**config.mk**
```make
export PLATFORM = ihp-sg13g2
export DESIGN_NAME = motor_pattern_decoder
export DESIGN_NICKNAME = d
export VERILOG_FILES = /design/src/rtl/motor_pkg.sv /design/src/rtl/motor_pattern_decoder_classify.sv /design/src/rtl/motor_pattern_decoder.sv
export SDC_FILE = /design/constraint.sdc
export NUM_CORES = 1
export LEC_CHECK = 0
export ABC_AREA = 1
export ABC_CLOCK_PERIOD_IN_PS = 2900
export CAP_MARGIN = 20
export CORE_ASPECT_RATIO = 0.7
export CORE_MARGIN = 20
export CORE_UTILIZATION = 50
export DETAILED_ROUTE_END_ITERATION = 8
export DONT_BUFFER_PORTS = 1
export GPL_TIMING_DRIVEN = 0
export PLACE_DENSITY = 0.75
export SETUP_SLACK_MARGIN = 0.1
export SYNTH_ARGS = -nofsm -noshare
export SYNTH_HDL_FRONTEND = slang
export SYNTH_SLANG_ARGS = --single-unit
```
**constraint.sdc**
```tcl
create_clock -name clk -period 2.9 [get_ports clk]
set_input_delay 0.145 -clock clk [delete_from_list [all_inputs] [get_ports clk]]
set_output_delay 0.145 -clock clk [all_outputs]
set_load 0.05 [all_outputs]
```
**src/rtl/motor_pkg.sv**
```systemverilog
// Shared motor-drive definitions: speed codes, level type, lane classes
// and decoder FSM states.
package motor_pkg;

    localparam int FRAME_LEN = 8;

    // Same codes the motor controller serialises onto each line
    localparam logic [FRAME_LEN-1:0] CODE_L1 = 8'b0000_1111;
    localparam logic [FRAME_LEN-1:0] CODE_L2 = 8'b0011_0011;
    localparam logic [FRAME_LEN-1:0] CODE_L3 = 8'b1100_0011;

    typedef logic [1:0] level_t;

    typedef enum logic [2:0] {
        CLS_ZERO,
        CLS_L1,
        CLS_L2,
        CLS_L3,
        CLS_BAD
    } lane_class_t;

    typedef enum logic {
        ST_IDLE,
        ST_SHIFT
    } state_t;

    function automatic level_t class_to_level(input lane_class_t c);
        level_t lvl;
        case (c)
            CLS_L1:  lvl = 2'd1;
            CLS_L2:  lvl = 2'd2;
            CLS_L3:  lvl = 2'd3;
            default: lvl = 2'd0;
        endcase
        return lvl;
    endfunction

endpackage

```
**src/rtl/motor_pattern_decoder_classify.sv**
```systemverilog
// Combinational classifier: one 8-bit lane pattern to its lane class.
module motor_code_classify
    import motor_pkg::*;
(
    input  logic [FRAME_LEN-1:0] pattern_i,
    output lane_class_t          class_o
);

    always_comb begin
        case (pattern_i)
            8'h00:   class_o = CLS_ZERO;
            CODE_L1: class_o = CLS_L1;
            CODE_L2: class_o = CLS_L2;
            CODE_L3: class_o = CLS_L3;
            default: class_o = CLS_BAD;
        endcase
    end

endmodule

```
**src/rtl/motor_pattern_decoder.sv**
```systemverilog
// Four-lane serial speed-pattern receiver: deserialises, classifies and
// reports the active motor, its speed level and frame errors.
module motor_pattern_decoder
    import motor_pkg::*;
(
    input  logic       clk,
    input  logic       rst,
    input  logic       frame_start,
    input  logic [3:0] line_in,
    output logic [1:0] sel,
    output level_t     level,
    output logic       valid,
    output logic       err,
    output logic       busy,
    output logic [7:0] err_cnt
);

    localparam logic [2:0] CNT_INIT = 3'(FRAME_LEN - 2);

    state_t               state_q;
    logic [FRAME_LEN-1:0] sr_q [4];
    logic [2:0]           bit_cnt_q;
    logic                 pending_q;
    logic [1:0]           sel_q;
    level_t               level_q;
    logic                 valid_q;
    logic                 err_q;
    logic [7:0]           err_cnt_q;

    lane_class_t cls [4];

    for (genvar g = 0; g < 4; g++) begin : g_lane
        motor_code_classify u_cls (
            .pattern_i (sr_q[g]),
            .class_o   (cls[g])
        );
    end

    logic [2:0] nz_cnt;
    logic       any_bad;
    logic [1:0] hit_idx;
    level_t     hit_lvl;
    logic       dec_good;
    logic       abort;
    logic       valid_d;
    logic       err_d;
    logic [7:0] err_cnt_d;

    always_comb begin
        nz_cnt  = 3'd0;
        any_bad = 1'b0;
        hit_idx = 2'd0;
        hit_lvl = 2'd0;
        for (int i = 0; i < 4; i++) begin
            if (cls[i] == CLS_BAD) begin
                any_bad = 1'b1;
            end
            if (cls[i] != CLS_ZERO) begin
                nz_cnt  = nz_cnt + 3'd1;
                hit_idx = 2'(i);
                hit_lvl = class_to_level(cls[i]);
            end
        end
    end

    // A stop frame (no lane active) is good but leaves sel alone
    assign dec_good  = !any_bad && (nz_cnt <= 3'd1);
    assign abort     = (state_q == ST_SHIFT) && frame_start;
    assign valid_d   = pending_q && dec_good;
    assign err_d     = (pending_q && !dec_good) || abort;
    assign err_cnt_d = (err_d && (err_cnt_q != 8'hFF))
                     ? err_cnt_q + 8'd1 : err_cnt_q;

    always_ff @(posedge clk or posedge rst) begin
        if (rst) begin
            state_q   <= ST_IDLE;
            bit_cnt_q <= 3'd0;
            pending_q <= 1'b0;
            sel_q     <= 2'd0;
            level_q   <= 2'd0;
            valid_q   <= 1'b0;
            err_q     <= 1'b0;
            err_cnt_q <= 8'd0;
            for (int i = 0; i < 4; i++) begin
                sr_q[i] <= '0;
            end
        end else begin
            valid_q   <= valid_d;
            err_q     <= err_d;
            err_cnt_q <= err_cnt_d;
            pending_q <= 1'b0;

            if (valid_d) begin
                level_q <= hit_lvl;
                if (nz_cnt == 3'd1) begin
                    sel_q <= hit_idx;
                end
            end

            // Decode above reads pre-edge shift contents, so a new
            // frame may be captured on the same edge.
            case (state_q)
                ST_IDLE: begin
                    if (frame_start) begin
                        state_q   <= ST_SHIFT;
                        bit_cnt_q <= CNT_INIT;
                        for (int i = 0; i < 4; i++) begin
                            sr_q[i] <= {{(FRAME_LEN-1){1'b0}}, line_in[i]};
                        end
                    end
                end
                ST_SHIFT: begin
                    if (frame_start) begin
                        bit_cnt_q <= CNT_INIT;
                        for (int i = 0; i < 4; i++) begin
                            sr_q[i] <= {{(FRAME_LEN-1){1'b0}}, line_in[i]};
                        end
                    end else begin
                        for (int i = 0; i < 4; i++) begin
                            sr_q[i] <= {sr_q[i][FRAME_LEN-2:0], line_in[i]};
                        end
                        if (bit_cnt_q == 3'd0) begin
                            state_q   <= ST_IDLE;
                            pending_q <= 1'b1;
                        end else begin
                            bit_cnt_q <= bit_cnt_q - 3'd1;
                        end
                    end
                end
                default: state_q <= ST_IDLE;
            endcase
        end
    end

    assign sel     = sel_q;
    assign level   = level_q;
    assign valid   = valid_q;
    assign err     = err_q;
    assign busy    = (state_q == ST_SHIFT);
    assign err_cnt = err_cnt_q;

endmodule

```
After elaboration in Yosys (flattened, before gate mapping)
Index checks and enable logic that the tools add are counted.
{"block": "word_totals", "register_bits": 51, "in_bits": 7, "elab_cells": 107}
{"block": "classes", "n_addsub": 5, "magnitude_cmp": 1, "eq_ne": 32, "n_mux": 37, "n_bitwise": 1, "n_reduce_logical": 19}
{"op": "two-way mux 32 bit", "n": 2}
{"op": "case mux 32 bit (2 select lines)", "n": 1}
{"op": "case mux 3 bit (4 select lines)", "n": 4}
{"op": "== test 8 x 4 -> 1 bit (second input constant)", "n": 4}
{"op": "== test 8 x 6 -> 1 bit (second input constant)", "n": 4}
{"op": "== test 8 bit (second input constant)", "n": 4}
{"op": "zero test 8 bit", "n": 4}
{"op": "== test 3 x 2 -> 1 bit (second input constant)", "n": 8}
{"op": "case mux 2 bit (3 select lines)", "n": 4}
{"op": "two-way mux 3 bit", "n": 6}
{"op": "== test 3 x 1 -> 1 bit (second input constant)", "n": 5}
{"op": "== test 3 bit (second input constant)", "n": 4}
{"op": "two-way mux 1 bit", "n": 12}
{"op": "two-way mux 2 bit", "n": 6}
{"op": "nonzero test 3 bit", "n": 4}
{"op": "adder 3 x 1 -> 3 bit (second input constant)", "n": 3}
{"op": "adder 8 x 1 -> 8 bit (second input constant)", "n": 1}
{"op": "!= test 8 bit (second input constant)", "n": 1}
{"op": "case mux 3 bit (2 select lines)", "n": 1}
{"op": "logical AND 1 bit", "n": 5}
{"op": "AND reduction 2 bit", "n": 2}
{"op": "<= comparator 3 x 1 -> 1 bit (second input constant)", "n": 1}
{"op": "zero test 3 bit", "n": 1}
{"op": "!= test 3 bit (second input constant)", "n": 1}
{"op": "6 further kinds", "n": 7}

Longest topological paths before layout
Gate-level depths: netlist of run 1.
{"block": "depth", "word_depth": 16, "depth_mapped": 14}

Modules after synthesis
A second synthesis of run 1 with hierarchy kept.
{"block": "hier_totals", "cells_unflattened": 368, "hier_area_um2": 5158.3}
{"module": "motor_pattern_decoder", "instances": 1, "cells_each": 272, "area_per_inst_um2": 4294.6, "seq_area_each_um2": 2498.4}
{"module": "motor_code_classify", "instances": 4, "cells_each": 24, "area_per_inst_um2": 215.9, "seq_area_each_um2": 0.0}

Least setup slack after synthesis of run 1
Ideal clock, no wire load.
{"block": "synth_path", "path_type": "reg-to-reg", "from": "register err_cnt_q[0] (netlist: err_cnt[0])", "to": "register err_cnt_q[0] (netlist: err_cnt[0])", "t_arrival_ps": 1219, "setup_slack_ps": 1563, "stages_incl_launch_ff": 11, "path_cell_list": "dfrbpq_1 nand2_1 nor2b_1 nand2_1 nor2b_1 nand2_1 nor2b_1 nand2_2 nand2_2 nand2_1 nand2_1"}
{"block": "synth_between", "elab_chain_len": 2, "word_cells_on_any_way": 3}
{"element": "start, declared", "line": "motor_pattern_decoder.sv:28", "source": "logic [7:0] err_cnt_q;"}
{"element": "start signal, assigned", "line": "motor_pattern_decoder.sv:90", "source": "err_cnt_q <= err_cnt_d;"}
{"element": "parallel branches: the longest is 2 deep, another holds adder 8 x 1 -> 8 bit"}
Several ways; the timed one is not identified.
A chain may end at the register's enable or synchronous reset.

Final worst setup path of run 1
Same ends and word-level chain as after synthesis.

==> flow_summary_export.csv, run 1 <==
group,metric,value,unit
route,vias_per_cell,5.590,
synth,synth_seq_cells,51,
synth,syn_avg_cell_area,14.38,um^2
flow_run,cap_violations,0,
route,wl_metal4,104,um
clock_tree,path_clk_slew,0.05,ns
setup_path,critPathTopFamily,"simple AND/OR/NAND/NOR gates",
die,fp.dieW,157.5,um
run_status,status,"finished clean",
setup_path,critPathBufInv,0,
clock_tree,cts_resized,0,
synth,synth_ff_type,"dfrbpq_1",
synth,ys_types,23,
setup_path,cp_slowest_stage_delay,0.38,ns
power_and_ir_drop,power_density,303.3,mW/mm^2
global_route,antenna_found_initial,0,
setup_path,crit_arrival,1.79,ns
clock_tree,ctsHoldBuffers,0,
route,vias,2057,
route,ant_nets,0,
sta,skew,0.005503,ns
cells_and_area,stdcell_count,368,
setup_path,path_class,"reg2reg",
synth,synthesis.area,0.004832,mm^2
die,dieHeight,122.2,um
setup_path,cp_common_cell,"nand2_1",
setup_path,path_cells,"nand2_1, nor2b_1, nand2_1, nor2b_1, nand2_1, nor2b_1, nand2_2, nand2_2, nand2_1, nand2_1",
clock_tree,cts-buffers-inserted,9,
sta,rsz0062_at_grt,"no",
global_route,grt_max_degree,9,
cells_and_area,diodes,0,
placement,place_congestion,0.4792,
die,coreArea,0.009297,mm^2
sta,tightestPinTransition,0.3091,ns
synth,synthCells,336,
synth,synth_top_area_share,51.71,%
route,wirelength,7752,um
setup_path,critPathRequiredTime,3.01,ns
sta,final.min_clock_period,1.673,ns
route,routed-wl-metal3,3852,um
setup_path,end_kind,"flop",
die,dieArea,0.01925,mm^2
hold_path,worstHoldPathType,"in2reg",
power_and_ir_drop,p_leak,279.2,nW
clock_tree,cts_tree,"built",
die,num_rows,21,
synth,synth_most_common_cell,"nand2_1",
clock_tree,clock-sinks,51,
synth,ys_warn_count,1,
placement,hpwl,6318,um
global_route,grt_pass1_wl,12510,um
setup_path,cp_slowest_cell,"dfrbpq_1",
synth,ys_seq_area_share,51.71,%
route,drt-initial-drc-count,93,
sta,setup_viol,0,
sta,drv_fanout,0,
route,wl_per_cell,21.07,um
synth,synth_top_area_cell,"dfrbpq_1",
clock_tree,h-tree-depth,3,
route,route.detailed.drc,0,
global_route,grt_usage,5.812,%
sta,maxSlewViolCount,0,
placement,port_buffers,0,
cells_and_area,syn_to_final_growth,5.971,%
sta,tns,0,ns
synth,yosys-top-cells-count,"nand2_1 (91), dfrbpq_1 (51), inv_1 (51), o21ai_1 (32), nor2_1 (23)",
clock_tree,clockBufferDepth,2,
sta,relSlewSlack,87.67,%
global_route,grt_pass1_vias,2106,
die,nWellTaps,0,
synth,synth_area_leaders,"dfrbpq_1 (52%), nand2_1 (14%), o21ai_1 (6.0%)",
sta,fmax,0.5979,GHz
route,firstDrtPassIters,4,
die,ios,22,
global_route,grt-ovfl-total,0,
synth,syn_nets,343,
route,wl_metal2,3795,um
clock_tree,postCtsSetupBuffers,0,
cells_and_area,nets,372,
placement,dp_cells,354,
clock_tree,cts-root-buf,"buf_4",
sta,hold_viol,0,
setup_path,cp-start-kind,"flop",
sta,post-route-period-util,57.68,%
setup_path,crit_fanout,7,
route,dr.max_layer_used,"Metal4",
cells_and_area,layout-drive-gt1-share,13.04,%
power_and_ir_drop,vdd_ir_drop_max,0.006089,V
clock_tree,clk_latency,0.23,ns
die,initial_core_util,51.97,%
[worst paths after layout]
kind / start / endpoint / slack (ns) / cells after the start
min in group asynchronous: rst / sr_q[31] / 0.37 / 3
worst min register to register: bit_cnt_q[2] / pending_q / 0.29 / 1
worst max-delay path: err_cnt[0] / err_cnt[0] / 1.23 / 10
max in group asynchronous: rst / level[1] / 2.38 / 3
worst min-delay path: line_in[2] / sr_q[8] / 0.02 / 2
worst max register to register: err_cnt[0] / err_cnt[0] / 1.23 / 10
[report_power, final]
part / internal, mW / switching [mW]
Combinational: 0.0661 / 0.0916
Clock: 0.120 / 0.148
Sequential: 1.03 / 0.101
[cell type report]
class	instances	area, um^2
plain buffers	7	50.80
clock buffers	9	130.6
clock inverters	5	27.22
fillers	534	4177
inverters	51	277.6
multi-input cells	227	2005
flip-flops and latches	51	2498
repair buffers	18	130.6
[layer usage]
| layer | GRT usage, % | vias up |
|---|---|---|
| Metal1 | - | 1134 |
| Metal3 | 10.40 | 33 |
| Metal4 | 0 | 0 |
| Metal2 | 13.16 | 890 |
| Metal5 | 0 | - |
[sequential cells by signal, summed over array words and instances, names as in the netlist]
name,cells
sr_q,32
err_cnt,8
bit_cnt_q,3
level,2
sel,2
busy,1
err,1
pending_q,1
valid,1
[worst reg2reg max path, delay by kind of cell (launching register included)]
kind | cells | stage delay, ns
AND/OR/NAND/NOR | 10 | 1.16
flip-flops | 1 | 0.38
[through the flow]
step	hold WS, ns	cell area [um^2]	worst slack (ns)	utilization (%)	power [mW]
2_1_floorplan	0.2537	4832	1.563	-	1.251
3_3_place_gp	0.2615	4832	1.323	51.97	1.283
3_5_place_dp	0.2634	4962	1.257	53.38	1.300
4_1_cts	0.02058	5120	1.240	55.07	1.561
5_1_grt	0.008132	5120	1.093	55.07	1.605
6_report	0.02395	5120	1.227	55.07	1.553
[cell usage in the layout, fill, tap and decap left out, drive strengths merged]
master / count
nand2b: 4
and2: 1
a221oi: 1
o21ai: 32
a21o: 1
nor4: 2
xnor2: 3
a21oi: 7
nand3: 7
nand2: 106
buf: 34
dfrbpq: 51
mux2: 1
nor3: 3
nor2: 43
xor2: 3
inv: 56
a22oi: 2
nor2b: 11
[cells by family (layout without fill, tap and decap cells)]
| logic type | Yosys count | count (layout) | synth area share [%] |
|---|---|---|---|
| AND/OR/NAND/NOR | 177 | 177 | 30.98 |
| multiplexers | 1 | 1 | 0.3755 |
| flip-flops | 51 | 51 | 51.71 |
| AO/OA/AOI/OAI | 43 | 43 | 8.335 |
| XOR/XNOR | 6 | 6 | 1.803 |
| buffers and inverters | 58 | 90 | 6.797 |
No activity file was read; power rests on OpenSTA's default activity.
==> inputs of run 2 (changes only) <==
--- a/config.mk
+++ b/config.mk
@@ -5,8 +5,8 @@
 export SDC_FILE = /design/constraint.sdc
 export NUM_CORES = 1
 export LEC_CHECK = 0
-export ABC_AREA = 1
-export ABC_CLOCK_PERIOD_IN_PS = 2900
+export ABC_AREA = 0
+export ABC_CLOCK_PERIOD_IN_PS = 1580
 export CAP_MARGIN = 20
 export CORE_ASPECT_RATIO = 0.7
 export CORE_MARGIN = 20
==> constraint.sdc (replaced) <==
create_clock -name clk -period 1.58 [get_ports clk]
set_input_delay 0.079 -clock clk [delete_from_list [all_inputs] [get_ports clk]]
set_output_delay 0.079 -clock clk [all_outputs]
set_load 0.05 [all_outputs]
==> flow_summary_export.csv, run 2 <==
group,metric,value,unit
run_status,status,"complete, but fails checks",
run_status,violations,"negative setup slack",
cells_and_area,layout-drive-gt1-share,18.23,%
clock_tree,clockBufferDepth,2,
cells_and_area,diodes,0,
die,ios,22,
setup_path,crit_fanout,4,
die,initial_core_util,53.78,%
synth,ys_warn_count,1,
setup_path,end_kind,"flop",
clock_tree,cts_tree,"built",
sta,drv_fanout,0,
global_route,grt-ovfl-total,0,
route,vias,2453,
cells_and_area,final_area,0.005665,mm^2
synth,synthesis.area,0.004703,mm^2
power_and_ir_drop,vdd_ir_drop_max,0.005436,V
synth,synthCells,289,
setup_path,r2r-end,"err_cnt[6]",
cells_and_area,nets,388,
setup_path,crit_arrival,1.70,ns
sta,tightestPinTransition,0.3322,ns
sta,fmax,0.6279,GHz
sta,final.min_clock_period,1.593,ns
synth,synth_area_leaders,"dfrbpq_1 (53%), a21oi_1 (6.4%), nand2b_1 (6.4%)",
global_route,grt_max_degree,9,
route,wirelength,9847,um
die,num_rows,20,
setup_path,critPathRequiredTime,1.69,ns
placement,hpwl,6548,um
clock_tree,clk_latency,0.23,ns
global_route,antenna_found_initial,0,
synth,syn_avg_cell_area,16.27,um^2
placement,place_congestion,0.4699,
route,vias_per_cell,6.388,
sta,hold_viol,0,
die,fp.dieW,155.9,um
flow_run,cap_violations,0,
cells_and_area,largest_reg_flops,32,
clock_tree,cts-buffers-inserted,9,
cells_and_area,mostFrequentLayoutCells,"buf_1 (80), nand2_1 (37), nand2b_1 (33), a21oi_1 (33), dfrbpq_2 (30)",
die,coreArea,0.008745,mm^2
sta,post-route-period-util,100.8,%
die,dieHeight,121.1,um
sta,maxSlewViolCount,0,
clock_tree,h-tree-depth,3,
hold_path,hold_end,"sr_q[2]",
synth,synth_seq_cells,51,
setup_path,r2r_setup_slack,-0.01,ns
route,wl_per_cell,25.64,um
setup_path,cp_slowest_cell,"a221oi_1",
sta,setup_viol,1,
clock_tree,cts-root-buf,"buf_4",
sta,skew,0.007208,ns
global_route,grt_usage,6.869,%
die,nWellTaps,0,
sta,setup_slack,-0.01251,ns
setup_path,cp_slowest_stage_delay,0.26,ns
setup_path,reg2reg_from,"sr_q[29]",
placement,port_buffers,0,
die,dieArea,0.01889,mm^2
synth,synth_most_common_cell,"dfrbpq_1",
synth,yosys-top-cells-count,"dfrbpq_1 (51), nand2_1 (40), a21oi_1 (33), nand2b_1 (33), o21ai_1 (18)",
setup_path,critPathTopFamily,"simple AND/OR/NAND/NOR gates",
clock_tree,clock-sinks,51,
setup_path,ff2ff_path_depth,8,
synth,synth_top_area_share,53.13,%
global_route,grt_pass1_vias,2392,
synth,ys_seq_area_share,53.13,%
power_and_ir_drop,power_density,508.5,mW/mm^2
synth,syn_nets,296,
cells_and_area,syn_to_final_growth,20.45,%
synth,ys_types,29,
cells_and_area,layout_commonest_cell,"buf_1",
clock_tree,path_clk_slew,0.05,ns
setup_path,cp-start-kind,"flop",
sta,rsz0062_at_grt,"yes",
global_route,grt_pass1_wl,14720,um
synth,synth_ff_type,"dfrbpq_1",
synth,synth_top_area_cell,"dfrbpq_1",
route,route.detailed.drc,0,
setup_path,path_cells,"nor2_2, nand4_1, nor2_2, nand4_1, a221oi_1, o21ai_1, and4_1, a21oi_2",
route,firstDrtPassIters,4,
sta,relSlewSlack,86.75,%
route,ant_nets,0,
sta,tns,-0.01251,ns
setup_path,critPathBufInv,0,
power_and_ir_drop,p_leak,229.3,nW
hold_path,holdPathStages,3,
cells_and_area,top_register,"sr_q",
placement,dpl_cell_area,0.004841,mm^2
setup_path,path_class,"reg2reg",
route,drt-initial-drc-count,174,
hold_path,worstHoldPathType,"in2reg",
hold_path,worstHoldStart,"frame_start",
-- run 2: changes by cell type after synthesis, moves of 6 or more --
cell / change
a21oi_1: +26
a22oi_1: +6
and2_1: +9
inv_1: -45
nand2_1: -51
nand2_2: -14
nand2b_1: +30
nand3_1: +7
nor2_1: -9
nor2_2: -16
o21ai_1: -14
-- run 2: worst max-delay path by stage --
stage	to	startpoint	slack, ns	cells past startpoint
after floorplan	level[0]	sr_q[22]	0.15	8
after global placement	level[1]	sr_q[22]	-0.11	8
after detailed placement	level[0]	sr_q[23]	-0.15	8
after CTS	level[0]	sr_q[28]	0.1	8
after global routing	err_cnt[6]	sr_q[31]	-0.09	8
final	err_cnt[6]	sr_q[29]	-0.01	8
-- run 2: through the flow --
step	cells	setup WS [ns]	utilization [%]	power [mW]	hold slack, ns
2_1_floorplan	289	0.1495	-	2.251	0.2103
3_3_place_gp	289	-0.1080	53.78	2.314	0.2115
3_5_place_dp	308	-0.1548	55.35	2.336	0.2118
4_1_cts	367	0.09821	62.55	2.869	0.06170
5_1_grt	384	-0.09453	64.77	2.978	0.07289
6_report	384	-0.01251	64.77	2.881	0.07798
-- run 2: cell type report --
type | instances | area [um^2]
Fill cell | 415 | 3081
Timing Repair Buffer | 81 | 665.9
Inverter | 7 | 50.80
Buffer | 11 | 81.65
Sequential cell | 51 | 2553
Clock inverter | 5 | 27.22
Clock buffer | 9 | 130.6
Multi-Input combinational cell | 220 | 2156
-- run 2: cells by family (layout without fill, tap and decap cells) --
| kind of cell | count (synthesis) | in the layout | share of synthesized area [%] |
|---|---|---|---|
| AND/OR/NAND/NOR | 144 | 144 | 26.89 |
| AO/OA/AOI/OAI | 64 | 64 | 13.19 |
| flip-flops | 51 | 51 | 53.13 |
| buffers and inverters | 18 | 113 | 2.624 |
| XOR/XNOR | 6 | 6 | 1.852 |
| multiplexers | 6 | 6 | 2.315 |
-- run 2: layer usage --
metal | vias up | global-route usage, % | share of wire, % | routed length, um
Metal1 | 1226 | - | - | -
Metal2 | 1134 | 15.93 | 48 | 4759
Metal3 | 91 | 12.01 | 46 | 4565
Metal4 | 2 | 0.02513 | 5.0 | 494
Metal5 | - | 0 | 0.27 | 27
-- run 2: timing repair --
action,CTS,global route
pin swaps,16,20
setup endpoints to repair,20,24
setup buffers,41,17
endpoints found under the hold margin,4,0
hold buffers,4,0
resized for setup,35,16
-- run 2: report_power, final --
| part | internal, mW | switching, mW |
|---|---|---|
| registers | 1.89 | 0.215 |
| clock network | 0.220 | 0.278 |
| logic | 0.137 | 0.145 |
-- run 2: worst reg2reg max path, delay by kind of cell, from the launching register on --
kind             cells  stage delay (ns)
AND/OR/NAND/NOR      5             0.73
AO/OA/AOI/OAI        3             0.53
flip-flops           1             0.21
